File: src/rtl/uart_pkg.sv
// Shared definitions for the UART receive path: handshake FSM encoding and
// the default byte width delivered by the receiver.
package uart_pkg;

    localparam int UART_PAYLOAD_BITS = 8;

    typedef enum logic [1:0] {
        IDLE = 2'd0,
        ACK  = 2'd1,
        WAIT = 2'd2
    } rx_state_e;

endpackage

File: src/rtl/sync_byte_fifo.sv
// Single-clock byte FIFO with occupancy count, synchronous flush and a
// combinational head read so a written byte is visible one cycle after push.
module sync_byte_fifo #(
    parameter int DEPTH        = 4,
    parameter int PAYLOAD_BITS = 8
) (
    input  logic                    clk,
    input  logic                    reset,
    input  logic                    push,
    input  logic                    pop,
    input  logic                    flush,
    input  logic [PAYLOAD_BITS-1:0] din,
    output logic [PAYLOAD_BITS-1:0] head,
    output logic [$clog2(DEPTH):0]  level
);

    localparam int PTR_W = $clog2(DEPTH);
    localparam logic [PTR_W:0] FULL_LVL = (PTR_W + 1)'(DEPTH);

    logic [PAYLOAD_BITS-1:0] mem_q [DEPTH];
    logic [PTR_W-1:0]        wr_ptr_q;
    logic [PTR_W-1:0]        rd_ptr_q;
    logic [PTR_W:0]          level_q;
    logic                    pop_ok;
    logic                    push_ok;

    // Pops on empty are dropped; a push at full is only legal alongside a pop.
    assign pop_ok  = pop && (level_q != '0);
    assign push_ok = push && ((level_q != FULL_LVL) || pop_ok);

    always_ff @(posedge clk or posedge reset) begin
        if (reset) begin
            wr_ptr_q <= '0;
            rd_ptr_q <= '0;
            level_q  <= '0;
        end else if (flush) begin
            wr_ptr_q <= '0;
            rd_ptr_q <= '0;
            level_q  <= '0;
        end else begin
            if (push_ok) wr_ptr_q <= wr_ptr_q + 1'b1;
            if (pop_ok)  rd_ptr_q <= rd_ptr_q + 1'b1;
            case ({push_ok, pop_ok})
                2'b10:   level_q <= level_q + 1'b1;
                2'b01:   level_q <= level_q - 1'b1;
                default: level_q <= level_q;
            endcase
        end
    end

    always_ff @(posedge clk) begin
        if (push_ok && !flush) mem_q[wr_ptr_q] <= din;
    end

    assign head  = mem_q[rd_ptr_q];
    assign level = level_q;

endmodule

File: src/rtl/uart_rx_ctrl.sv
// Moves bytes from a level-valid UART receiver into a small FIFO, returning a
// one-cycle acknowledge per byte and holding off while the FIFO is full.
module uart_rx_ctrl
    import uart_pkg::*;
#(
    parameter int DEPTH        = 4,
    parameter int PAYLOAD_BITS = UART_PAYLOAD_BITS
) (
    input  logic                    clk,
    input  logic                    reset,
    input  logic                    rx_valid,
    input  logic [PAYLOAD_BITS-1:0] rx_data,
    output logic                    rx_read,
    input  logic                    rd_pop,
    output logic [PAYLOAD_BITS-1:0] rd_data,
    output logic                    rd_valid,
    output logic [$clog2(DEPTH):0]  level,
    input  logic                    flush
);

    localparam int LVL_W = $clog2(DEPTH) + 1;
    localparam logic [LVL_W-1:0] FULL_LVL = LVL_W'(DEPTH);

    rx_state_e        state_q;
    rx_state_e        state_d;
    logic             rx_read_q;
    logic             push;
    logic             has_space;
    logic [LVL_W-1:0] level_w;

    // A pop at full frees the slot at the same edge the new byte lands.
    assign has_space = (level_w != FULL_LVL) || rd_pop;

    always_comb begin
        state_d = state_q;
        push    = 1'b0;
        case (state_q)
            IDLE: begin
                if (rx_valid && has_space) begin
                    push    = 1'b1;
                    state_d = ACK;
                end
            end
            ACK:  state_d = WAIT;
            WAIT: begin
                if (!rx_valid) state_d = IDLE;
            end
            default: state_d = IDLE;
        endcase
    end

    // Flush deliberately leaves the handshake alone so an owed ack still goes out.
    always_ff @(posedge clk or posedge reset) begin
        if (reset) begin
            state_q   <= IDLE;
            rx_read_q <= 1'b0;
        end else begin
            state_q   <= state_d;
            rx_read_q <= (state_d == ACK);
        end
    end

    sync_byte_fifo #(
        .DEPTH        (DEPTH),
        .PAYLOAD_BITS (PAYLOAD_BITS)
    ) u_fifo (
        .clk   (clk),
        .reset (reset),
        .push  (push),
        .pop   (rd_pop),
        .flush (flush),
        .din   (rx_data),
        .head  (rd_data),
        .level (level_w)
    );

    assign rx_read  = rx_read_q;
    assign rd_valid = (level_w != '0);
    assign level    = level_w;

endmodule

File: config.mk
export PLATFORM = asap7
export DESIGN_NAME = uart_rx_ctrl
export DESIGN_NICKNAME = d
export VERILOG_FILES = /design/src/rtl/uart_pkg.sv /design/src/rtl/sync_byte_fifo.sv /design/src/rtl/uart_rx_ctrl.sv
export SDC_FILE = /design/constraint.sdc
export NUM_CORES = 1
export LEC_CHECK = 0
export BUFFER_PORTS_ARGS = -buffer_cell BUFx2_ASAP7_75t_R
export CAP_MARGIN = 20
export CORE_UTILIZATION = 63
export CORNER = BC
export DETAILED_ROUTE_END_ITERATION = 8
export PLACE_DENSITY = 0.93
export SKIP_LAST_GASP = 1
export SLEW_MARGIN = 20
export SYNTH_ARGS = -nofsm -noshare
export SYNTH_HDL_FRONTEND = slang
export SYNTH_SLANG_ARGS = --single-unit
File: constraint.sdc
# times in ps, capacitances in fF
create_clock -name clk -period 393 [get_ports clk]
set_input_delay 19.65 -clock clk [delete_from_list [all_inputs] [get_ports clk]]
set_output_delay 19.65 -clock clk [all_outputs]
set_load 0.5 [all_outputs]
==> results of run 1 <==
[power by group]
group,internal [W],leakage [nW],switching (W)
clock network,0.0000855,1.13,0.0000535
logic,0.000151,13.1,0.000109
registers,0.000256,5.70,0.0000508
total,0.000492,19.9,0.000213
[per-layer routing]
metal  vias up  routed length (um)  global-route usage, %
M5           0                  20                   3.27
M7           -                   0                      0
M3         122                 267                   18.4
M6           0                   0                      0
M4          23                  46                   2.86
M1         870                   -                      -
M2        1116                 188                   17.5
[synthesized netlist by cell type, drive strengths merged]
cell,instances
AND2,5
AND3,23
AND4,2
AO21,36
AO211,1
AOI21,1
AOI211,1
BUF,17
DFFASRHQN,9
DFFHQN,32
INV,42
NAND2,20
NAND3,2
NOR2,10
NOR3,1
OA21,17
OA211,8
OAI21,3
OR2,1
OR3,14
TIEHI,1
XNOR2,3
[metrics by stage]
step                      hold WS, ps  area [um^2]  total power [W]  utilization, %  cells
final                            6.10         35.2         0.000706            74.8    336
after global placement           30.9         33.0         0.000563            70.1    315
after CTS                       0.866         35.1         0.000707            74.7    335
after detailed placement         31.4         33.0         0.000568            70.1    315
after global routing             4.37         35.2         0.000727            74.8    336
after floorplan                  13.7         31.4         0.000538               -    257
[registers in the layout (all words and copies together) (netlist names)]
name	flops
u_fifo.wr_ptr_q	2
rx_read	1
u_fifo.level	3
state_q	1
u_fifo.mem_q	32
u_fifo.rd_ptr_q	2
[what timing repair did]
item | CTS | global route
hold buffers | 12 | 1
setup buffers | 0 | 0
endpoints found under the setup margin | 0 | 0
endpoints found under the hold margin | 19 | 1
[how the worst max path moves through the flow]
stage,startpoint,end,slack (ps),depth (start not counted)
after detailed placement,u_fifo.rd_ptr_q[1],rd_data[0],171,3
after global placement,u_fifo.rd_ptr_q[1],rd_data[1],173,3
after global routing,u_fifo.rd_ptr_q[1],rd_data[2],112,3
after CTS,u_fifo.rd_ptr_q[1],rd_data[5],122,3
final,u_fifo.rd_ptr_q[1],rd_data[2],119,3
after floorplan,rx_read,u_fifo.mem_q[2][0],222,6
[cell usage in the layout (no fill, tap or decap), types with 14 or more instances in the layout]
| master | instances |
|---|---|
| AO21x2 | 17 |
| AND3x1 | 23 |
| OR3x1 | 14 |
| NAND2x1 | 19 |
| AO21x1 | 19 |
| BUFx2 | 43 |
| OA21x2 | 17 |
| INVx1 | 41 |
| DFFHQNx1 | 32 |
[final cells by class]
| class | instances | area (um^2) | share of cell area, % |
|---|---|---|---|
| Inverter | 42 | 1.88 | 5.35 |
| Tap cell | 50 | 1.46 | 4.14 |
| Timing Repair Buffer | 38 | 2.77 | 7.87 |
| Clock buffer | 8 | 1.27 | 3.61 |
| Multi-Input combinational cell | 148 | 14.7 | 41.7 |
| Sequential cell | 41 | 12.7 | 36.2 |
| Tie cell | 9 | 0.394 | 1.12 |
[critical path, stage by stage, from the launching register on]
cell         delay, ps
DFFASRHQNx1        121
OA211x2             54
AO21x1              16
BUFx2               13
[kinds of logic after synthesis]
group | count (synthesis)
AND/OR/NAND/NOR | 78
AO/OA/AOI/OAI | 67
buffers and inverters | 59
flip-flops | 41
XOR/XNOR | 3
other | 1
==> impl_metrics.tcl, run 1 <==
set metrics [dict create \
    run_status "finished clean" \
    yosys.area_share.adder_pct 0 \
    final_net_count 298 \
    flip_flop_and_latch_count_after_synthesis 41 \
    gr-total-overflow 0 \
    worst-endpoint-arrival_ps 254 \
    r2r_setup_slack_ps 175 \
    die_x_um 9.02 \
    irDropWorstVdd_v 0.00391 \
    post_synthesis_cell_count 249 \
    globalRouteTotalUtil_pct 8.65 \
    initial_utilization_pct 66.0 \
    compound_gate_fraction_of_synth_area_pct 22.4 \
    layout-drive-gt1-share_pct 35.3 \
    via_to_cell_ratio 6.34 \
    synth_top_cell_area_share_pct 30.1 \
    synthToLayoutAreaGrowth_pct 13.4 \
    drtAntennaViolNets 0 \
    timing.final.hold_violations 0 \
    grt_first_pass_wirelength_um 873 \
    combined_area_of_all_synthesized_cells_um2 31.0 \
    worst_hold_path.endpoint "u_fifo.mem_q[3][1]" \
    io-pin-count 26 \
    static-leakage-power_nw 19.9 \
    fin_crit_ps 274 \
    xor_xnor_share_of_the_synthesized_area_pct 1.55 \
    power-per-cell-area_nw_per_um2 20100 \
    rsz0062_at_grt "no" \
    synth.top_cells.by_area "DFFHQNx1 (30%), DFFASRHQNx1 (11%), AND3x1 (6.5%)" \
    worst_setup_path_end_kind "primary output" \
    worst_skew_pair.late_latency_ps 40 \
    setup_viol_count_final 0 \
    crit_type "register to primary output" \
    crit-reg2reg-launch "u_fifo.level[0]" \
    synth.yosys.seq_area_share_pct 41.1 \
    min_path_cells 3 \
    ctsLongestPathBuffers 2 \
    fmaxAchievable_mhz 3650 \
    max_cap_violations 0 \
    maxSlewViolCount 0 \
    grt_start_max_net_pins 34 \
    final_cycle_share_pct 69.7 \
    terminus_of_the_critical_flop_to_flop_path "u_fifo.mem_q[0][4]" \
    holdCritPathClass "primary input to register" \
    wl_per_cell_um 1.56 \
    critPathMaxFanout 33 \
    max-slew-margin-rel_pct 34.4 \
    first_global_vias 2019 \
    synth_warnings 1 \
    count_of_clock_tree_sinks 41 \
    ff2ff_path_depth 5 \
    setup_total_negative_slack_ps 0 \
    place.gp.congestion 0.509 \
    yosys.area.top_type "DFFHQNx1" \
    die_area_um2 81.3 \
    detail_route.iter0.violations 34 \
    clock_tree_from_tritoncts "done" \
    drt_first_pass_iters 2 \
    number_of_buffers_created_by_cts 5 \
    tightest_slew_ps 210 \
    n_fill_cell 221 \
    final.setup_skew_ps 3.60 \
    hpwl_reported_at_the_end_of_detailed_placement_um 361 \
    postSynthAreaPerCell_um2 0.125 \
    port_buffers 25 \
    clock_tree.root_cell "BUFx2" \
    die_y_um 9.02 \
    synth.distinct_cells 31 \
    route.detailed.drc 0 \
    simple_gate_share_of_the_synthesized_area_pct 23.4 \
    start_kind "register" \
    hold_path.startpoint "rx_data[1]" \
    antenna-diode-count 0 \
    final_worst_slack_ps 119 \
    postCtsResizedCells 0 \
    drt-total-wl_um 523 \
    clock_tree.htree_level_count 2 \
    core_area_um2 47.0 \
    critical_path_required_ps 373 \
    clkSlewWorstSetupHoldPaths_ps 29 \
    synth_comb_area_leader "simple AND/OR/NAND/NOR gates" \
    placement_rows 25 \
    preCtsSetupSlack_ps 171 \
    routed_vias 2131 \
]
Power figures use the tool's default switching activity.
==> run 2, diff against run 1 <==
CORE_UTILIZATION = 58   (was 63)
PLACE_DENSITY = 0.87   (was 0.93)
clock period = 253 ps   (was 393 ps; I/O delays follow)
==> impl_metrics.tcl, run 2 (synthesized netlist as in run 1, its figures left out) <==
set metrics [dict create \
    antenna-diode-count 0 \
    largest_register_ff_count 32 \
    drt_first_pass_iters 4 \
    finalCoreUtilization_pct 69.5 \
    first_global_vias 1988 \
    run_status "finished clean" \
    irDropWorstVdd_v 0.00575 \
    grt_start_max_net_pins 34 \
    place.gp.congestion 0.501 \
    routed_vias 2142 \
    ctsLongestPathBuffers 2 \
    globalRouteTotalUtil_pct 7.94 \
    gr-total-overflow 0 \
    cell_total_after_placement 319 \
    worst_skew_pair.late_latency_ps 40 \
    fin_crit_ps 232 \
    detail_route.iter0.violations 47 \
    final_net_count 305 \
    count_of_clock_tree_sinks 41 \
    registers.top_by_ff_count "u_fifo.mem_q" \
    final.setup_skew_ps 4.12 \
    hpwl_reported_at_the_end_of_detailed_placement_um 360 \
    clkSlewWorstSetupHoldPaths_ps 28 \
    worst-endpoint-arrival_ps 220 \
    grt_first_pass_wirelength_um 882 \
    number_of_buffers_created_by_cts 5 \
    drtAntennaViolNets 0 \
    via_to_cell_ratio 6.21 \
    clock_tree.root_cell "BUFx2" \
    max_cap_violations 0 \
    final_cycle_share_pct 91.9 \
    static-leakage-power_nw 19.8 \
    tightest_slew_ps 74.0 \
    layout-drive-gt1-share_pct 36.9 \
    io-pin-count 26 \
    holdCritPathClass "primary input to register" \
    synthToLayoutAreaGrowth_pct 13.7 \
    clock_tree_from_tritoncts "done" \
    worst_setup_path_end_kind "primary output" \
    die_area_um2 86.7 \
    start_kind "register" \
    clock_tree.htree_level_count 2 \
    final-seq-area_um2 12.7 \
    core_area_um2 50.8 \
    die_x_um 9.31 \
    final_cell_mix "BUFx2 (48), INVx1 (41), DFFHQNx1 (32)" \
    die_y_um 9.31 \
    cts_setup_buffers 0 \
    critPathMaxFanout 10 \
    maxSlewViolCount 0 \
    multi_input_area_um2 14.7 \
    placement_rows 26 \
    n_fill_cell 294 \
    finalNonFillerCells 345 \
    drt-total-wl_um 529 \
    leading_cell_type_in_the_layout_fill_and_taps_excluded "BUFx2" \
    wl_per_cell_um 1.53 \
    port_buffers 25 \
    critical_path_required_ps 240 \
    crit_type "register to primary output" \
    whs_ps 2.04 \
    initial_utilization_pct 61.1 \
    power-per-cell-area_nw_per_um2 29100 \
    fmaxAchievable_mhz 4300 \
    setup_total_negative_slack_ps 0 \
    route.detailed.drc 0 \
    max-slew-margin-rel_pct 76.9 \
    timing.final.hold_violations 0 \
    rsz0062_at_grt "no" \
    setup_viol_count_final 0 \
]
run 2: cell types whose count changed in the layout (fill, tap and decap cells not counted):
cell / previous run / this run
BUFx2: 43 / 48
BUFx12: 2 / 1
INVx2: 0 / 1
BUFx4f: 0 / 1
BUFx24: 1 / 0
BUFx3: 0 / 2
run 2: per-layer routing:
metal / GRT usage (%) / wire [um]
M2: 17.3 / 198
M3: 15.9 / 271
M4: 2.06 / 35
M5: 3.57 / 24
M6: 0 / 0
M7: 0 / 0
run 2: worst max-delay path, cell delays in order (launching register included):
cell and delay [ps]:
DFFASRHQNx1 68, INVx1 38, OA211x2 42, AO21x1 17, BUFx2 13
run 2: path summary, 6_finish.rpt:
check | from | end | slack [ps] | cells past startpoint
max | u_fifo.rd_ptr_q[0] | rd_data[3] | 21 | 4
min | flush | u_fifo.level[1] | 2 | 4
max reg2reg | rx_read | u_fifo.mem_q[0][3] | 40 | 5
min reg2reg | u_fifo.mem_q[3][5] | u_fifo.mem_q[3][5] | 46 | 2
max in group asynchronous | reset | u_fifo.wr_ptr_q[0] | 235 | 4
min in group asynchronous | reset | u_fifo.level[1] | 4 | 4
run 2: power breakdown:
part           total (W)  internal (W)  switching (W)
logic           0.000418      0.000238       0.000181
registers       0.000465      0.000398      0.0000669
clock network   0.000144     0.0000642      0.0000799
total            0.00103      0.000700       0.000328
run 2: stage by stage:
stage / cell area (um^2) / worst slack [ps] / power (W)
2_1_floorplan: 31.4 / 81.7 / 0.000835
3_3_place_gp: 33.2 / 45.8 / 0.000879
3_5_place_dp: 33.2 / 43.0 / 0.000886
4_1_cts: 35.1 / 20.7 / 0.00103
5_1_grt: 35.3 / 11.1 / 0.00106
6_report: 35.3 / 20.6 / 0.00103
run 2: area by class of cell:
type | instances | share of cell area, %
Multi-Input combinational cell | 148 | 41.6
Clock buffer | 7 | 2.02
Sequential cell | 41 | 36.1
Inverter | 42 | 5.33
Clock inverter | 1 | 0.165
Tie cell | 9 | 1.12
Timing Repair Buffer | 45 | 9.38
Tap cell | 52 | 4.30
run 2: timing repair:
action,CTS,global route
resized for setup,0,0
endpoints found under the hold margin,35,3
hold buffers,15,3
==> run 3, diff against run 2 <==
ABC_AREA = 1   (was not set)
==> impl_metrics.tcl, run 3 <==
set metrics [dict create \
    run_status "finished clean" \
    maxSlewViolCount 0 \
    globalRouteTotalUtil_pct 7.68 \
    route.detailed.drc 0 \
    core_area_um2 51.2 \
    finalCoreUtilization_pct 70.3 \
    m3_routed_length_um 247 \
    max-slew-margin-rel_pct 69.6 \
    synth.top_cells.by_area "DFFHQNx1 (30%), NAND2x1 (19%), AO21x1 (14%)" \
    synthToLayoutAreaGrowth_pct 15.6 \
    count_of_clock_tree_sinks 41 \
    ff2ff_path_depth 7 \
    clock_tree_from_tritoncts "done" \
    yosys.area.top_type "DFFHQNx1" \
    gr-total-overflow 0 \
    initial_utilization_pct 60.8 \
    timing.final.hold_violations 0 \
    yosys.area_share.adder_pct 0 \
    start_kind "register" \
    ys.flop_type "DFFHQNx1" \
    critical_path.cell_chain "INVx1 > AO21x1 > AO21x1 > NAND2x1 > BUFx2" \
    setup_total_negative_slack_ps 0 \
    min_path_cells 4 \
    hpwl_reported_at_the_end_of_detailed_placement_um 351 \
    io-pin-count 26 \
    hold_buffers 17 \
    max_cap_violations 0 \
    critical_path.most_common_cell "AO21x1" \
    final_cycle_share_pct 91.7 \
    worst_skew_pair.late_latency_ps 39 \
    first_global_vias 1898 \
    grt_first_pass_wirelength_um 851 \
    maximum_cell_stage_delay_along_the_critical_path_ps 69 \
    via_to_cell_ratio 6.04 \
    xor_xnor_share_of_the_synthesized_area_pct 0 \
    die_area_um2 86.9 \
    port_buffers 25 \
    postCtsResizedCells 0 \
    cell_total_after_placement 328 \
    synth.distinct_cells 24 \
    layout-drive-gt1-share_pct 23.9 \
    wl_per_cell_um 1.48 \
    crit_type "register to primary output" \
    detail_route.wirelength.m2_um 205 \
    postSynthAreaPerCell_um2 0.123 \
    detail_route.iter0.violations 14 \
    yosysMostFrequentCell "NAND2x1" \
    post_synthesis_cell_count 252 \
    final.setup_skew_ps 3.84 \
    irDropWorstVdd_v 0.00609 \
    synth.yosys.seq_area_share_pct 41.0 \
    worst-endpoint-arrival_ps 219 \
    antenna-diode-count 0 \
    tightest_slew_ps 97.3 \
    combined_area_of_all_synthesized_cells_um2 31.1 \
    setup_viol_count_final 0 \
    drtAntennaViolNets 0 \
    fin_crit_ps 232 \
    largest_register_ff_count 32 \
    grt_start_max_net_pins 19 \
    critical_path_required_ps 240 \
    routed_vias 2131 \
    die_x_um 9.32 \
    die_y_um 9.32 \
    place.gp.congestion 0.513 \
    leading_cell_type_in_the_layout_fill_and_taps_excluded "NAND2x1" \
    registers.top_by_ff_count "u_fifo.mem_q" \
    finalNonFillerCells 353 \
    cpMaxStageDelayCell "DFFASRHQNx1" \
    cts_setup_buffers 0 \
    final_cell_mix "NAND2x1 (66), AO21x1 (51), BUFx2 (47)" \
    clkSlewWorstSetupHoldPaths_ps 28 \
    worst_setup_path_end_kind "primary output" \
    simple_gate_share_of_the_synthesized_area_pct 27.9 \
    power-per-cell-area_nw_per_um2 31100 \
    synth_warnings 1 \
    critPathMaxFanout 10 \
    static-leakage-power_nw 20.3 \
    ctsLongestPathBuffers 2 \
    flip_flop_and_latch_count_after_synthesis 41 \
    whs_ps 1.09 \
    highest-signal-layer "M5" \
    holdCritPathClass "primary input to register" \
    rsz0062_at_grt "no" \
    synth_comb_area_leader "simple AND/OR/NAND/NOR gates" \
    drt-total-wl_um 521 \
    detailroute.wirelength.m4_um 49 \
    number_of_buffers_created_by_cts 5 \
    clock_tree.root_cell "BUFx2" \
    drt_first_pass_iters 4 \
    ys_async_sr_fraction_pct 22.0 \
    synth_top_cell_area_share_pct 30.0 \
    clock_tree.htree_level_count 2 \
    synth.cells.most_frequent "NAND2x1 (66), AO21x1 (51), DFFHQNx1 (32)" \
    placement_rows 26 \
    compound_gate_fraction_of_synth_area_pct 23.0 \
    final_net_count 313 \
    fmaxAchievable_mhz 4310 \
    r2r_setup_slack_ps 51 \
]
==> run 3: cell types whose count changed in the layout (fill, tap and decap cells not counted), sizes merged, moves of 3 or more <==
cell / change
NAND2: +50
AND3: -16
AO21: +15
OR3: -14
INV: -13
OAI21: +9
OA21: -8
OA211: -8
XNOR2: -3
==> run 3: worst paths after layout <==
check / endpoint / start
setup / recovery: rd_data[4] / u_fifo.rd_ptr_q[1]
hold reg to reg: u_fifo.mem_q[0][0] / u_fifo.mem_q[0][0]
min in group asynchronous: u_fifo.level[0] / reset
setup reg to reg: u_fifo.mem_q[2][0] / u_fifo.level[2]
max in group asynchronous: rx_read / reset
hold / removal: u_fifo.mem_q[0][1] / rx_data[1]
==> run 3: layout make-up <==
cell class              count  area [um^2]
multi-input cells         168         15.8
fillers                   270         15.2
flip-flops and latches     41         12.7
repair buffers             45         3.32
well taps                  52         1.52
inverters                  30         1.31
clock buffers               8        0.831
tie cells                   9        0.394
==> run 3: worst max-delay path, delay by kind of cell (launching register included) <==
family	cells	cell delay (ps)
buf+inv	2	56
simple gates	1	12
flops	1	69
compound gates	2	42
==> run 3: stage by stage <==
| step | setup WS [ps] | power, W | instance area, um^2 |
|---|---|---|---|
| 6_report | 21.0 | 0.00112 | 36.0 |
| 5_1_grt | 14.5 | 0.00116 | 36.0 |
| 4_1_cts | 24.6 | 0.00112 | 36.0 |
| 3_5_place_dp | 55.9 | 0.000968 | 33.9 |
| 3_3_place_gp | 58.5 | 0.000962 | 33.9 |
| 2_1_floorplan | 61.9 | 0.000879 | 31.4 |
==> run 3: power breakdown <==
part	internal, W	switching [W]	leakage (nW)
Clock	0.0000724	0.0000794	0.620
Sequential	0.000400	0.0000698	5.61
Combinational	0.000248	0.000248	14.1
Total	0.000720	0.000397	20.3
==> run 3: cell families (layout without fill, tap and decap cells) <==
kind of cell	Yosys count	in the layout
other cells	1	9
buf+inv	42	83
compound gates	75	75
simple gates	93	93
flops	41	41
==> run 3: routing by layer <==
| layer | vias to the layer above | track usage (%) |
|---|---|---|
| M7 | - | 0 |
| M6 | 0 | 0 |
| M5 | 0 | 2.84 |
| M4 | 23 | 2.02 |
| M3 | 123 | 14.3 |
| M2 | 1099 | 18.6 |
| M1 | 886 | - |
